==> config.mk <==
export PLATFORM = asap7
export DESIGN_NAME = stopwatch_lap_ctrl
export DESIGN_NICKNAME = d
export VERILOG_FILES = /design/src/rtl/stopwatch_lap_ctrl.sv
export SDC_FILE = /design/constraint.sdc
export NUM_CORES = 1
export LEC_CHECK = 0
export BUFFER_PORTS_ARGS = -buffer_cell BUFx2_ASAP7_75t_R
export CORE_ASPECT_RATIO = 0.7
export CORE_MARGIN = 1
export CORE_UTILIZATION = 45
export CORNER = TC
export DETAILED_ROUTE_END_ITERATION = 8
export PLACE_DENSITY = 0.71
export SLEW_MARGIN = 5
export SYNTH_ARGS = -nofsm -noshare
export SYNTH_HDL_FRONTEND = slang
export SYNTH_SLANG_ARGS = --single-unit
==> constraint.sdc <==
# times in ps, capacitances in fF
create_clock -name clk -period 240 [get_ports clk]
set_input_delay 12 -clock clk [delete_from_list [all_inputs] [get_ports clk]]
set_output_delay 12 -clock clk [all_outputs]
set_load 2 [all_outputs]
==> src/rtl/stopwatch_lap_ctrl.sv <==
`default_nettype none
// +------------------------------------------------------------------------+
// | Module   : stopwatch_lap_ctrl                                          |
// | Purpose  : Run/clear sequencer and lap recorder for the stopwatch_csec |
// |            datapath. It turns button edge pulses into run/clear        |
// |            controls, stores lap times in a small buffer and selects    |
// |            the value shown on the 4-digit FND (live time or a lap).    |
// | Ports    : clk, reset_p (async, active high)                           |
// |            btn_pedge[2:0] : [0] start/stop, [1] lap/next, [2] clear    |
// |            cur_value      : live BCD time {sec10,sec1,csec10,csec1}    |
// |            run, clear     : count enable / one-cycle clear pulse       |
// |            disp_value     : BCD value for the FND driver               |
// |            lap_cnt, lap_full, state : lap status and FSM state         |
// | Options  : define STPW_LAP_FREEZE_EN to freeze the display on the      |
// |            captured lap for FREEZE_CYC cycles after a lap in RUN.      |
// | Revision : 1.0  initial release                                        |
// +------------------------------------------------------------------------+
module stopwatch_lap_ctrl #(
   parameter int LAP_DEPTH  = 4,
   parameter int LAP_AW     = 2,
   parameter int FREEZE_CYC = 100_000_000
) (
   input  logic              clk,
   input  logic              reset_p,
   input  logic [2:0]        btn_pedge,
   input  logic [15:0]       cur_value,
   output logic              run,
   output logic              clear,
   output logic [15:0]       disp_value,
   output logic [LAP_AW:0]   lap_cnt,
   output logic              lap_full,
   output logic [1:0]        state
);

   typedef enum logic [1:0] {
      ST_IDLE  = 2'd0,
      ST_RUN   = 2'd1,
      ST_PAUSE = 2'd2,
      ST_VIEW  = 2'd3
   } state_t;

   localparam int              c_cnt_w     = LAP_AW + 1;
   localparam logic [LAP_AW:0] c_lap_depth = c_cnt_w'(LAP_DEPTH);

   state_t              r_state, w_state_nxt;
   logic                r_run;
   logic                r_clear, w_clear_nxt;
   logic [15:0]         r_disp, w_disp_nxt;
   logic [LAP_AW:0]     r_lap_cnt, w_lap_cnt_nxt;
   logic                r_lap_full;
   logic [LAP_AW-1:0]   r_view_ptr, w_view_ptr_nxt;
   logic                w_lap_wr;
   logic [15:0]         r_mem [LAP_DEPTH];

   // Next-state logic. Clear beats start/stop beats lap, but only among the
   // buttons that mean something in the current state (clear is a no-op in
   // RUN, so start/stop still wins there).
   always_comb begin
      w_state_nxt    = r_state;
      w_lap_cnt_nxt  = r_lap_cnt;
      w_view_ptr_nxt = r_view_ptr;
      w_clear_nxt    = 1'b0;
      w_lap_wr       = 1'b0;
      case (r_state)
         ST_IDLE: begin
            if (btn_pedge[2]) begin
               w_clear_nxt   = 1'b1;
               w_lap_cnt_nxt = '0;
            end else if (btn_pedge[0]) begin
               w_state_nxt = ST_RUN;
            end
         end
         ST_RUN: begin
            if (btn_pedge[0]) begin
               w_state_nxt = ST_PAUSE;
            end else if (btn_pedge[1] && !r_lap_full) begin
               w_lap_wr      = 1'b1;
               w_lap_cnt_nxt = r_lap_cnt + 1'b1;
            end
         end
         ST_PAUSE, ST_VIEW: begin
            if (btn_pedge[2]) begin
               w_state_nxt   = ST_IDLE;
               w_clear_nxt   = 1'b1;
               w_lap_cnt_nxt = '0;
            end else if (btn_pedge[0]) begin
               // From VIEW start/stop only returns to PAUSE; the time base
               // stays stopped.
               w_state_nxt = (r_state == ST_PAUSE) ? ST_RUN : ST_PAUSE;
            end else if (btn_pedge[1]) begin
               if (r_state == ST_PAUSE) begin
                  if (r_lap_cnt != '0) begin
                     w_state_nxt    = ST_VIEW;
                     w_view_ptr_nxt = '0;
                  end
               end else if ({1'b0, r_view_ptr} == (r_lap_cnt - 1'b1)) begin
                  w_view_ptr_nxt = '0;
               end else begin
                  w_view_ptr_nxt = r_view_ptr + 1'b1;
               end
            end
         end
         default: w_state_nxt = ST_IDLE;
      endcase
   end

`ifdef STPW_LAP_FREEZE_EN
   localparam int                 c_frz_w    = (FREEZE_CYC > 1) ? $clog2(FREEZE_CYC) : 1;
   localparam logic [c_frz_w-1:0] c_frz_load = c_frz_w'(FREEZE_CYC - 1);

   logic [c_frz_w-1:0] r_frz_cnt;
   logic [15:0]        r_frz_val;
   logic               w_frz_act;

   // The display shows the lap on the capture edge anyway (it equals the
   // live value then), so loading FREEZE_CYC-1 yields FREEZE_CYC cycles.
   assign w_frz_act = (r_state == ST_RUN) && (r_frz_cnt != '0);

   always_ff @(posedge clk or posedge reset_p) begin
      if (reset_p) begin
         r_frz_cnt <= '0;
         r_frz_val <= '0;
      end else if (w_state_nxt != ST_RUN) begin
         r_frz_cnt <= '0;
      end else if (w_lap_wr) begin
         r_frz_cnt <= c_frz_load;
         r_frz_val <= cur_value;
      end else if (r_frz_cnt != '0) begin
         r_frz_cnt <= r_frz_cnt - 1'b1;
      end
   end

   assign w_disp_nxt = (r_state == ST_VIEW) ? r_mem[r_view_ptr] :
                       w_frz_act            ? r_frz_val         : cur_value;
`else
   localparam int c_unused_frz_cyc = FREEZE_CYC;

   assign w_disp_nxt = (r_state == ST_VIEW) ? r_mem[r_view_ptr] : cur_value;
`endif

   always_ff @(posedge clk or posedge reset_p) begin
      if (reset_p) begin
         r_state    <= ST_IDLE;
         r_run      <= 1'b0;
         r_clear    <= 1'b0;
         r_disp     <= '0;
         r_lap_cnt  <= '0;
         r_lap_full <= 1'b0;
         r_view_ptr <= '0;
      end else begin
         r_state    <= w_state_nxt;
         r_run      <= (w_state_nxt == ST_RUN);
         r_clear    <= w_clear_nxt;
         r_disp     <= w_disp_nxt;
         r_lap_cnt  <= w_lap_cnt_nxt;
         r_lap_full <= (w_lap_cnt_nxt == c_lap_depth);
         r_view_ptr <= w_view_ptr_nxt;
      end
   end

   // Lap storage has no reset; entries beyond lap_cnt are never read.
   always_ff @(posedge clk) begin
      if (w_lap_wr) begin
         r_mem[r_lap_cnt[LAP_AW-1:0]] <= cur_value;
      end
   end

   assign run        = r_run;
   assign clear      = r_clear;
   assign disp_value = r_disp;
   assign lap_cnt    = r_lap_cnt;
   assign lap_full   = r_lap_full;
   assign state      = r_state;

endmodule
`default_nettype wire

==> flow_summary.ini, run 1 <==
[route]
wl_m4_um = 140
wl_m3_um = 570
wire_per_inst_um = 1.87
drtAntennaViolNets = 0
dr.pass1.iters = 3
drtIter0Drc = 38
vias = 4502
drc_errors = 0
totalWireLength_um = 1280
viasPerCell = 6.59
wl_m2_um = 535

[cells_and_area]
drive_gt1_share_pct = 49.4
antenna_cells = 0
final_util_pct = 59.6
fill_cells = 652
instances_no_fill = 683
nets = 629
area_delta_synth_final_pct = 27.3

[global_routing]
track_usage_pct = 7.79
grt_pass1_vias = 3862
grt_max_degree = 39
grt_first_pass_wirelength_um = 1880
overflow = 0

[clocking]
htreeDepth = 3
clk_latency_ps = 66
clockBufferDepth = 2
numClockSinks = 90
cts_made_buffers = 9
cts_root_buffer = BUFx4
cts_tree = built
clk_pin_slew_ps = 27

[outcome]
outcome = finished, violations left
violations = negative setup slack

[logic_synthesis]
synth-xor-area-share_pct = 0
seq_area_frac_synth_pct = 46.2
netlist_area_sq_um = 61.7
synthCells = 453
ys_ff_latch = 90
synth_comb_area_leader = compound AO/OA/AOI/OAI gates
post_synth_num_cell_types = 33
synth_fa_ha_area_share_pct = 0
async_reset_ff_share_pct = 28.9
yosys.area_share.simple_pct = 18.8
syn_avg_cell_area_sq_um = 0.136
yosys_warnings = 1
ys.flop_type = DFFHQNx1
synth_compound_area_share_pct = 24.0

[worst_setup_path]
critPathLaunchType = register
cp_slowest_stage_delay_ps = 81
crit_fanout = 8
cp-end-kind = register
path_buf_inv = 1
crit_required_ps = 301
worstPathArrival_ps = 310
path_cells = AND5x2 -> AND3x4 -> BUFx12f -> NOR2x2 -> AO21x2
criticalPathCategory = reg2reg
slowest_stage = DFFASRHQNx1
path_delay_family = simple AND/OR/NAND/NOR gates

[floorplan]
coreArea_sq_um = 132
io_pins = 45
dieWidth_um = 16.0
rows = 35
start_util_pct = 46.9
die-area_sq_um = 189
die_y_um = 11.8

[timing]
rsz0062_at_grt = true
fin_crit_sh_pct = 104
tightest_slew_ps = 116
worst_clock_skew_ps = 4.72
maxSlewHeadroom_pct = 63.7
final.min_clock_period_ps = 249
hold_viol = 0
slew_viol_final = 0
finalSetupViolations = 46
max_freq_mhz = 4020
setup_ws_ps = -8.69

[power]
clkPwrFrac_pct = 20.7
p_sw_share_pct = 30.7
cellInternalPower_w = 0.00116
pwr-share-seq_pct = 41.1
switchingPower_w = 0.000511
p_leak_nw = 74.2
max-vdd-ir-drop_mv = 5.65
p_comb_share_pct = 38.2
power_density_nw_per_um2 = 21200

[placed_design]
port_buffers = 44
dpl.hpwl_um = 781
dp.cells = 593
gp_congestion = 0.547

[hold_path]
hold_path_class = in2async

[run]
cap_violations = 0
## worst reg2reg max path, stage by stage, from the launching register on
cell	delay, ps
DFFASRHQNx1	81
AND5x2	53
AND3x4	42
BUFx12f	29
NOR2x2	15
AO21x2	26
## per-layer routing
layer	vias to the layer above	GRT usage (%)	part of all wire, %
M3	275	14.2	45
M2	2415	19.8	42
M1	1775	-	-
M4	37	2.27	11
M6	0	0	0
M7	-	0	0
M5	0	1.78	2.3
## state kept, by name, summed over array words and instances, names as in the netlist
signal / flops
r_mem: 64
disp_value: 16
state: 2
lap_full: 1
run: 1
r_view_ptr: 2
clear: 1
lap_cnt: 3
## stage by stage
step / setup TNS [ps] / area [sq um] / hold WS, ps / setup slack (ps) / total power (W)
after detailed placement: -290 / 67.6 / 38.2 / -16.0 / 0.00126
final: -202 / 78.5 / 1.70 / -8.69 / 0.00167
after CTS: -0.255 / 74.5 / 1.09 / -0.255 / 0.00161
after global routing: -412 / 78.5 / 1.26 / -12.4 / 0.00172
after floorplan: -1.56 / 62.9 / 19.9 / -0.389 / 0.00117
after global placement: -225 / 67.6 / 38.1 / -11.2 / 0.00125
## layout by cell type, fill, tap and decap left out, types with 2 or more instances in the layout
master and n:
BUFx4f 5, NAND2x1 34, AND2x2 2, AO21x1 36, BUFx4 11, BUFx24 2
DFFHQNx1 64, INVx1 61, NOR2x1 24, AND3x1 24, TIEHIx1 26, BUFx2 104
NOR2x2 27, DFFASRHQNx1 26, BUFx3 25, OR4x1 2, AO21x2 49, OAI21x1 2
BUFx6f 7, AND3x4 2, OA211x2 33, BUFx12f 7, OR3x1 4, OA21x2 17
BUFx10 3, NAND2x2 2, OAI22x1 3
## cells by family after synthesis
kind of cell           Yosys count
AOI/OAI and AO/OA              143
and+or+nand+nor                125
buffers and inverters           94
DFF                             90
other                            1
## power groups by stage
| stage | Sequential (W) | Combinational [W] | Clock [W] |
|---|---|---|---|
| 3_3_place_gp | 0.000697 | 0.000558 | 0 |
| 4_1_cts | 0.000678 | 0.000585 | 0.000346 |
| 3_5_place_dp | 0.000697 | 0.000561 | 0 |
| 6_report | 0.000686 | 0.000636 | 0.000345 |
| 2_1_floorplan | 0.000683 | 0.000491 | 0 |
| 5_1_grt | 0.000692 | 0.000668 | 0.000359 |
## cells in the mapped netlist, drive strengths merged, types with 2 or more instances
library cell | count | area share [%]
AO21 | 85 | 13
DFFASRHQN | 26 | 16
OR3 | 4 | 0.57
NOR2 | 51 | 7.3
OA211 | 33 | 6.2
AND5 | 2 | 0.66
AND2 | 2 | 0.28
DFFHQN | 64 | 30
AND3 | 26 | 4.1
OAI21 | 2 | 0.38
OA21 | 17 | 2.8
OR4 | 2 | 0.33
OAI22 | 3 | 0.71
NAND2 | 36 | 5.2
INV | 64 | 4.8
BUF | 30 | 6.1
## worst paths after layout
path | cells after the start | slack, ps | end | startpoint
min in group clk | 5 | 8 | r_view_ptr[0] | btn_pedge[1]
worst min register to register | 2 | 66 | r_mem[3][0] | r_mem[3][0]
max in group asynchronous | 5 | 155 | disp_value[4] | reset_p
worst max-delay path | 5 | -9 | r_mem[1][9] | state[1]
worst min-delay path | 4 | 2 | disp_value[15] | reset_p
worst max register to register | 5 | -9 | r_mem[1][9] | state[1]
## layout make-up
cell class	instances	area [sq um]	share of cell area, %
clock buffer	15	2.35	2.99
clock inverter	1	0.0729	0.0928
inverter	64	2.97	3.79
multi-input combinational	268	28.0	35.6
sequential	90	28.5	36.3
tap	70	2.04	2.60
tie	26	1.14	1.45
timing repair buffer	149	13.5	17.2
## repair_timing
action                     CTS  global route
setup buffers                2             7
pin swaps                    1             5
hold buffers                58             0
hold endpoints to repair    98             0
gates cloned                 0             7
resized for setup            2            41
setup endpoints to repair   65            68
Power figures use the tool's default switching activity.
==> run 2, diff against run 1 <==
SETUP_SLACK_MARGIN = 5.0   (was not set)
==> run 2 against run 1 <==
  * The run still ends with negative setup slack unresolved
  * Final area shrank 0.37%
  * Non-clock buffer count rose by 2
  * Final cell count increased by 0.15%
  * Routed wire length shrank 3.1%
  * Via count is 1.7% lower
  * Clock power fell by 28%
  * Combinational power up 5.5%
  * Core utilization fell by 0.22 points
  * Sequential power increased by 0.6%
  * Worst hold slack worse by 0.16 ps
  * Global-route usage increased by 0.25 points
  * Critical path type unchanged
  * Critical endpoint is now r_mem[0][5]
  * Largest cell class unchanged
==> flow_summary.ini, run 2 (synthesized netlist as in run 1, its figures left out) <==
[global_routing]
track_usage_pct = 8.04
grt_max_degree = 27
grt_pass1_vias = 3968
grt_first_pass_wirelength_um = 1930
overflow = 0

[cells_and_area]
largest_reg_flops = 64
instances_no_fill = 684
final_util_pct = 59.4
most-common-layout-cells = BUFx2, DFFHQNx1, INVx1
drive_gt1_share_pct = 49.8
area_delta_synth_final_pct = 26.8
nets = 631
final_common_cell = BUFx2
antenna_cells = 0

[hold_path]
hold_path_class = in2reg
whs_path_depth = 4
holdCritStartpoint = cur_value[10]
holdPathEnd = r_mem[3][10]

[timing]
maxSlewHeadroom_pct = 75.1
rsz0062_at_grt = true
setup_ws_ps = -7.57
worst_clock_skew_ps = 4.88
finalSetupViolations = 41
slew_viol_final = 0
max_freq_mhz = 4040
hold_viol = 0
fin_crit_sh_pct = 103
final.min_clock_period_ps = 248
tightest_slew_ps = 79.8
hold_ws_ps = 1.54

[floorplan]
die_y_um = 11.8
rows = 35
start_util_pct = 46.9
dieWidth_um = 16.0
die-area_sq_um = 189
coreArea_sq_um = 132
io_pins = 45

[placed_design]
dpl.hpwl_um = 815
dp.cells = 599
port_buffers = 44
gp_congestion = 0.540

[route]
wire_per_inst_um = 1.81
dr.pass1.iters = 3
drtAntennaViolNets = 0
totalWireLength_um = 1240
drtIter0Drc = 111
drc_errors = 0
viasPerCell = 6.47
vias = 4424

[run]
cap_violations = 0

[worst_setup_path]
criticalPathCategory = reg2reg
reg2reg_slack_ps = -8
path_buf_inv = 3
path_delay_family = simple AND/OR/NAND/NOR gates
cp-end-kind = register
reg2reg_depth = 7
slowest_stage = DFFASRHQNx1
cp_slowest_stage_delay_ps = 62
crit_required_ps = 301
path_cells = BUFx3 -> INVx5 -> OR5x1 -> NOR2x2 -> BUFx6f -> NOR2x1 -> AO21x2
crit_fanout = 7
critPathLaunchType = register
r2r_end = r_mem[0][5]
reg2reg_from = state[1]
worstPathArrival_ps = 309

[power]
power_density_nw_per_um2 = 20600
max-vdd-ir-drop_mv = 5.27
p_leak_nw = 73.3

[outcome]
outcome = finished, violations left
violations = negative setup slack

[clocking]
htreeDepth = 3
cts_made_buffers = 9
cts_tree = built
numClockSinks = 90
clk_latency_ps = 65
clockBufferDepth = 2
clk_pin_slew_ps = 27
cts_root_buffer = BUFx4
[run 2: layout make-up]
class	instances	area, sq um
clock buffer	13	1.41
clock inverter	2	0.146
fill	684	53.4
inverter	64	2.99
multi-input combinational	268	28.0
sequential	90	28.5
tap	70	2.04
tie	26	1.14
timing repair buffer	151	14.0
[run 2: worst max path at each step]
| stage | endpoint | slack, ps | startpoint | cells past startpoint |
|---|---|---|---|---|
| finish | r_mem[0][5] | -8 | state[1] | 7 |
| detailed placement | r_mem[3][7] | -12 | state[0] | 6 |
| global placement | r_mem[3][9] | -9 | state[0] | 6 |
| CTS | r_mem[0][8] | -4 | state[1] | 7 |
| global route | r_mem[2][5] | -11 | state[0] | 7 |
| floorplan | r_mem[0][12] | -0.4 | state[1] | 7 |
[run 2: metal layers]
| metal | up-vias | wire length, um | GRT usage, % | part of all wire [%] |
|---|---|---|---|---|
| M2 | 2353 | 526 | 20.7 | 43 |
| M7 | - | 0 | 0 | 0 |
| M3 | 259 | 551 | 14.7 | 45 |
| M6 | 0 | 0 | 0 | 0 |
| M5 | 0 | 26 | 1.69 | 2.1 |
| M1 | 1778 | - | - | - |
| M4 | 34 | 133 | 2.31 | 11 |
[run 2: power breakdown]
group,internal (W),switching [W]
registers,0.000601,0.0000892
clock network,0.000107,0.000141
logic,0.000388,0.000283
total,0.00110,0.000513
[run 2: repair_timing]
item                       4_1_cts  5_1_grt
gates cloned                     3        3
hold buffers                    51        0
pin swaps                        3       14
setup buffers                    7        6
setup endpoints to repair       79       76
gates resized for setup          8       20
hold endpoints to repair       112        0
[run 2: per-stage QoR]
stage / area (sq um) / worst slack, ps / power [W] / setup TNS (ps)
final: 78.2 / -7.57 / 0.00161 / -141
after detailed placement: 69.5 / -12.5 / 0.00130 / -211
after CTS: 76.4 / -4.06 / 0.00157 / -77.6
after floorplan: 64.2 / -0.359 / 0.00120 / -3.41
after global placement: 69.5 / -9.06 / 0.00130 / -136
after global routing: 78.2 / -11.4 / 0.00166 / -354
[run 2: worst register-to-register path, delay by kind of cell (launching register included)]
family                 cells  stage delay, ps
AND/OR/NAND/NOR            3              93
flip-flops                 1              62
AO/OA/AOI/OAI              1              26
buffers and inverters      3              63
==> run 3, diff against run 2 <==
CAP_MARGIN = 10   (was not set)
CTS_CLUSTER_DIAMETER = 30   (was not set)
PLACE_DENSITY = 0.68   (was 0.71)
clock period = 275 ps   (was 240 ps; I/O delays follow)
==> run 3 against run 2 <==
  * Sequential cell count is the same
  * Critical endpoint is now r_view_ptr[1]
  * Combinational power shrank 25%
  * Core utilization shrank 4.4 points
  * Routed wire length shrank 2.3%
  * The flow now finishes without violations
  * Non-clock buffer count shrank 33
  * Clock skew shrank 1.0 ps
  * Sequential power shrank 14%
==> flow_summary.ini, run 3 (synthesized netlist as in run 1, its figures left out) <==
[global_routing]
track_usage_pct = 7.70
grt_max_degree = 33
overflow = 0
grt_first_pass_wirelength_um = 1870
grt_pass1_vias = 3850

[route]
vias = 4357
wl_m4_um = 135
drc_errors = 0
wl_m2_um = 514
wl_m3_um = 526
drtAntennaViolNets = 0
viasPerCell = 6.66
dr.pass1.iters = 4
totalWireLength_um = 1210
drtIter0Drc = 154
wire_per_inst_um = 1.85

[floorplan]
dieWidth_um = 16.0
start_util_pct = 46.9
die_y_um = 11.8
rows = 35
coreArea_sq_um = 132
die-area_sq_um = 189
io_pins = 45

[worst_setup_path]
cp_slowest_stage_delay_ps = 91
path_buf_inv = 1
reg2reg_depth = 5
criticalPathCategory = reg2reg
crit_fanout = 8
reg2reg_slack_ps = 10
path_cells = INVx1 -> AND3x1 -> OA211x2 -> OR3x1 -> OAI22x1
cp-end-kind = register
path_delay_family = flip-flops
critPathLaunchType = register
slowest_stage = DFFASRHQNx1
reg2reg_from = lap_cnt[0]
r2r_end = r_view_ptr[1]
worstPathArrival_ps = 309
crit_required_ps = 320

[outcome]
outcome = completed

[clocking]
cts_root_buffer = BUFx4
cts_made_buffers = 9
clockBufferDepth = 2
cts_tree = built
htreeDepth = 3
clk_pin_slew_ps = 25
numClockSinks = 90
clk_latency_ps = 64

[timing]
rsz0062_at_grt = true
fin_setup_tns_ps = 0
hold_ws_ps = 3.52
maxSlewHeadroom_pct = 73.5
tightest_slew_ps = 84.9
max_freq_mhz = 3770
hold_viol = 0
finalSetupViolations = 0
fin_crit_sh_pct = 96.3
slew_viol_final = 0
setup_ws_ps = 10.1
worst_clock_skew_ps = 3.88
final.min_clock_period_ps = 265

[hold_path]
hold_path_class = in2reg
holdPathEnd = r_mem[3][14]
holdCritStartpoint = cur_value[14]
whs_path_depth = 4

[placed_design]
post-place-ws_ps = -3.29
dpl.hpwl_um = 738
port_buffers = 44
gp_congestion = 0.527

[cells_and_area]
fill_cells = 730
largest_reg_flops = 64
drive_gt1_share_pct = 42.3
area_delta_synth_final_pct = 17.4
most-common-layout-cells = BUFx2, DFFHQNx1, INVx1
nets = 600
final_common_cell = BUFx2
antenna_cells = 0

[power]
pwr-share-seq_pct = 44.2
power_density_nw_per_um2 = 18500
switchingPower_w = 0.000419
clkPwrFrac_pct = 18.2
finalPower_w = 0.00134
p_leak_nw = 61.3
cellInternalPower_w = 0.000923
p_comb_share_pct = 37.6
max-vdd-ir-drop_mv = 4.30
p_sw_share_pct = 31.2

[run]
cap_violations = 0
[run 3: cell types whose count changed in the layout (fill, tap and decap cells not counted), sizes merged]
cell / previous run / this run
BUF: 164 / 134
AND3: 26 / 28
INV: 66 / 64
[run 3: worst max path at each step]
stage	to	startpoint	slack, ps	depth (start not counted)
6_report	r_view_ptr[1]	lap_cnt[0]	10	5
3_3_place_gp	r_mem[3][8]	state[0]	-0.06	6
4_1_cts	r_mem[3][7]	state[0]	2	6
5_1_grt	r_view_ptr[1]	lap_cnt[0]	2	5
2_1_floorplan	r_mem[3][10]	state[0]	25	7
3_5_place_dp	r_mem[3][7]	state[0]	-3	6
[run 3: stage by stage]
stage | area, sq um | utilization, % | std cells
4_1_cts | 71.2 | 54.1 | 641
3_5_place_dp | 65.8 | 50.0 | 577
2_1_floorplan | 62.8 | - | 478
6_report | 72.4 | 55.0 | 654
5_1_grt | 72.4 | 55.0 | 654
3_3_place_gp | 65.8 | 50.0 | 577
[run 3: routing by layer]
layer  GRT usage (%)  up-vias  share of wire [%]
M1                 -     1721                  -
M2              19.5     2326                 43
M3              13.7      272                 44
M4              2.72       38                 11
M5              1.89        0                2.6
M6                 0        0                  0
M7                 0        -                  0
[run 3: area by class of cell]
cell class,instances,area [sq um],area share [%]
repair buffers,118,9.23,12.7
clock buffers,16,1.87,2.58
well taps,70,2.04,2.82
multi-input cells,270,26.7,36.8
inverters,64,2.96,4.09
flip-flops and latches,90,28.5,39.4
tie cells,26,1.14,1.57
[run 3: repair_timing]
action	4_1_cts	5_1_grt
hold buffers	47	8
setup buffers	1	3
endpoints found under the setup margin	46	48
pin swaps	0	0
cloned	0	2
endpoints found under the hold margin	111	8
gates resized for setup	1	2
[run 3: power groups by stage]
stage                     Clock (W)  Sequential [W]  Combinational (W)
after CTS                  0.000247        0.000595           0.000496
after global routing       0.000259        0.000598           0.000530
after detailed placement          0        0.000611           0.000480
after global placement            0        0.000610           0.000477
after floorplan                   0        0.000597           0.000428
final                      0.000244        0.000593           0.000505
[run 3: tightest hold or removal path, delay by kind of cell]
kind / cells / cell delay, ps
buf+inv: 2 / 34
compound gates: 1 / 20
simple gates: 1 / 15
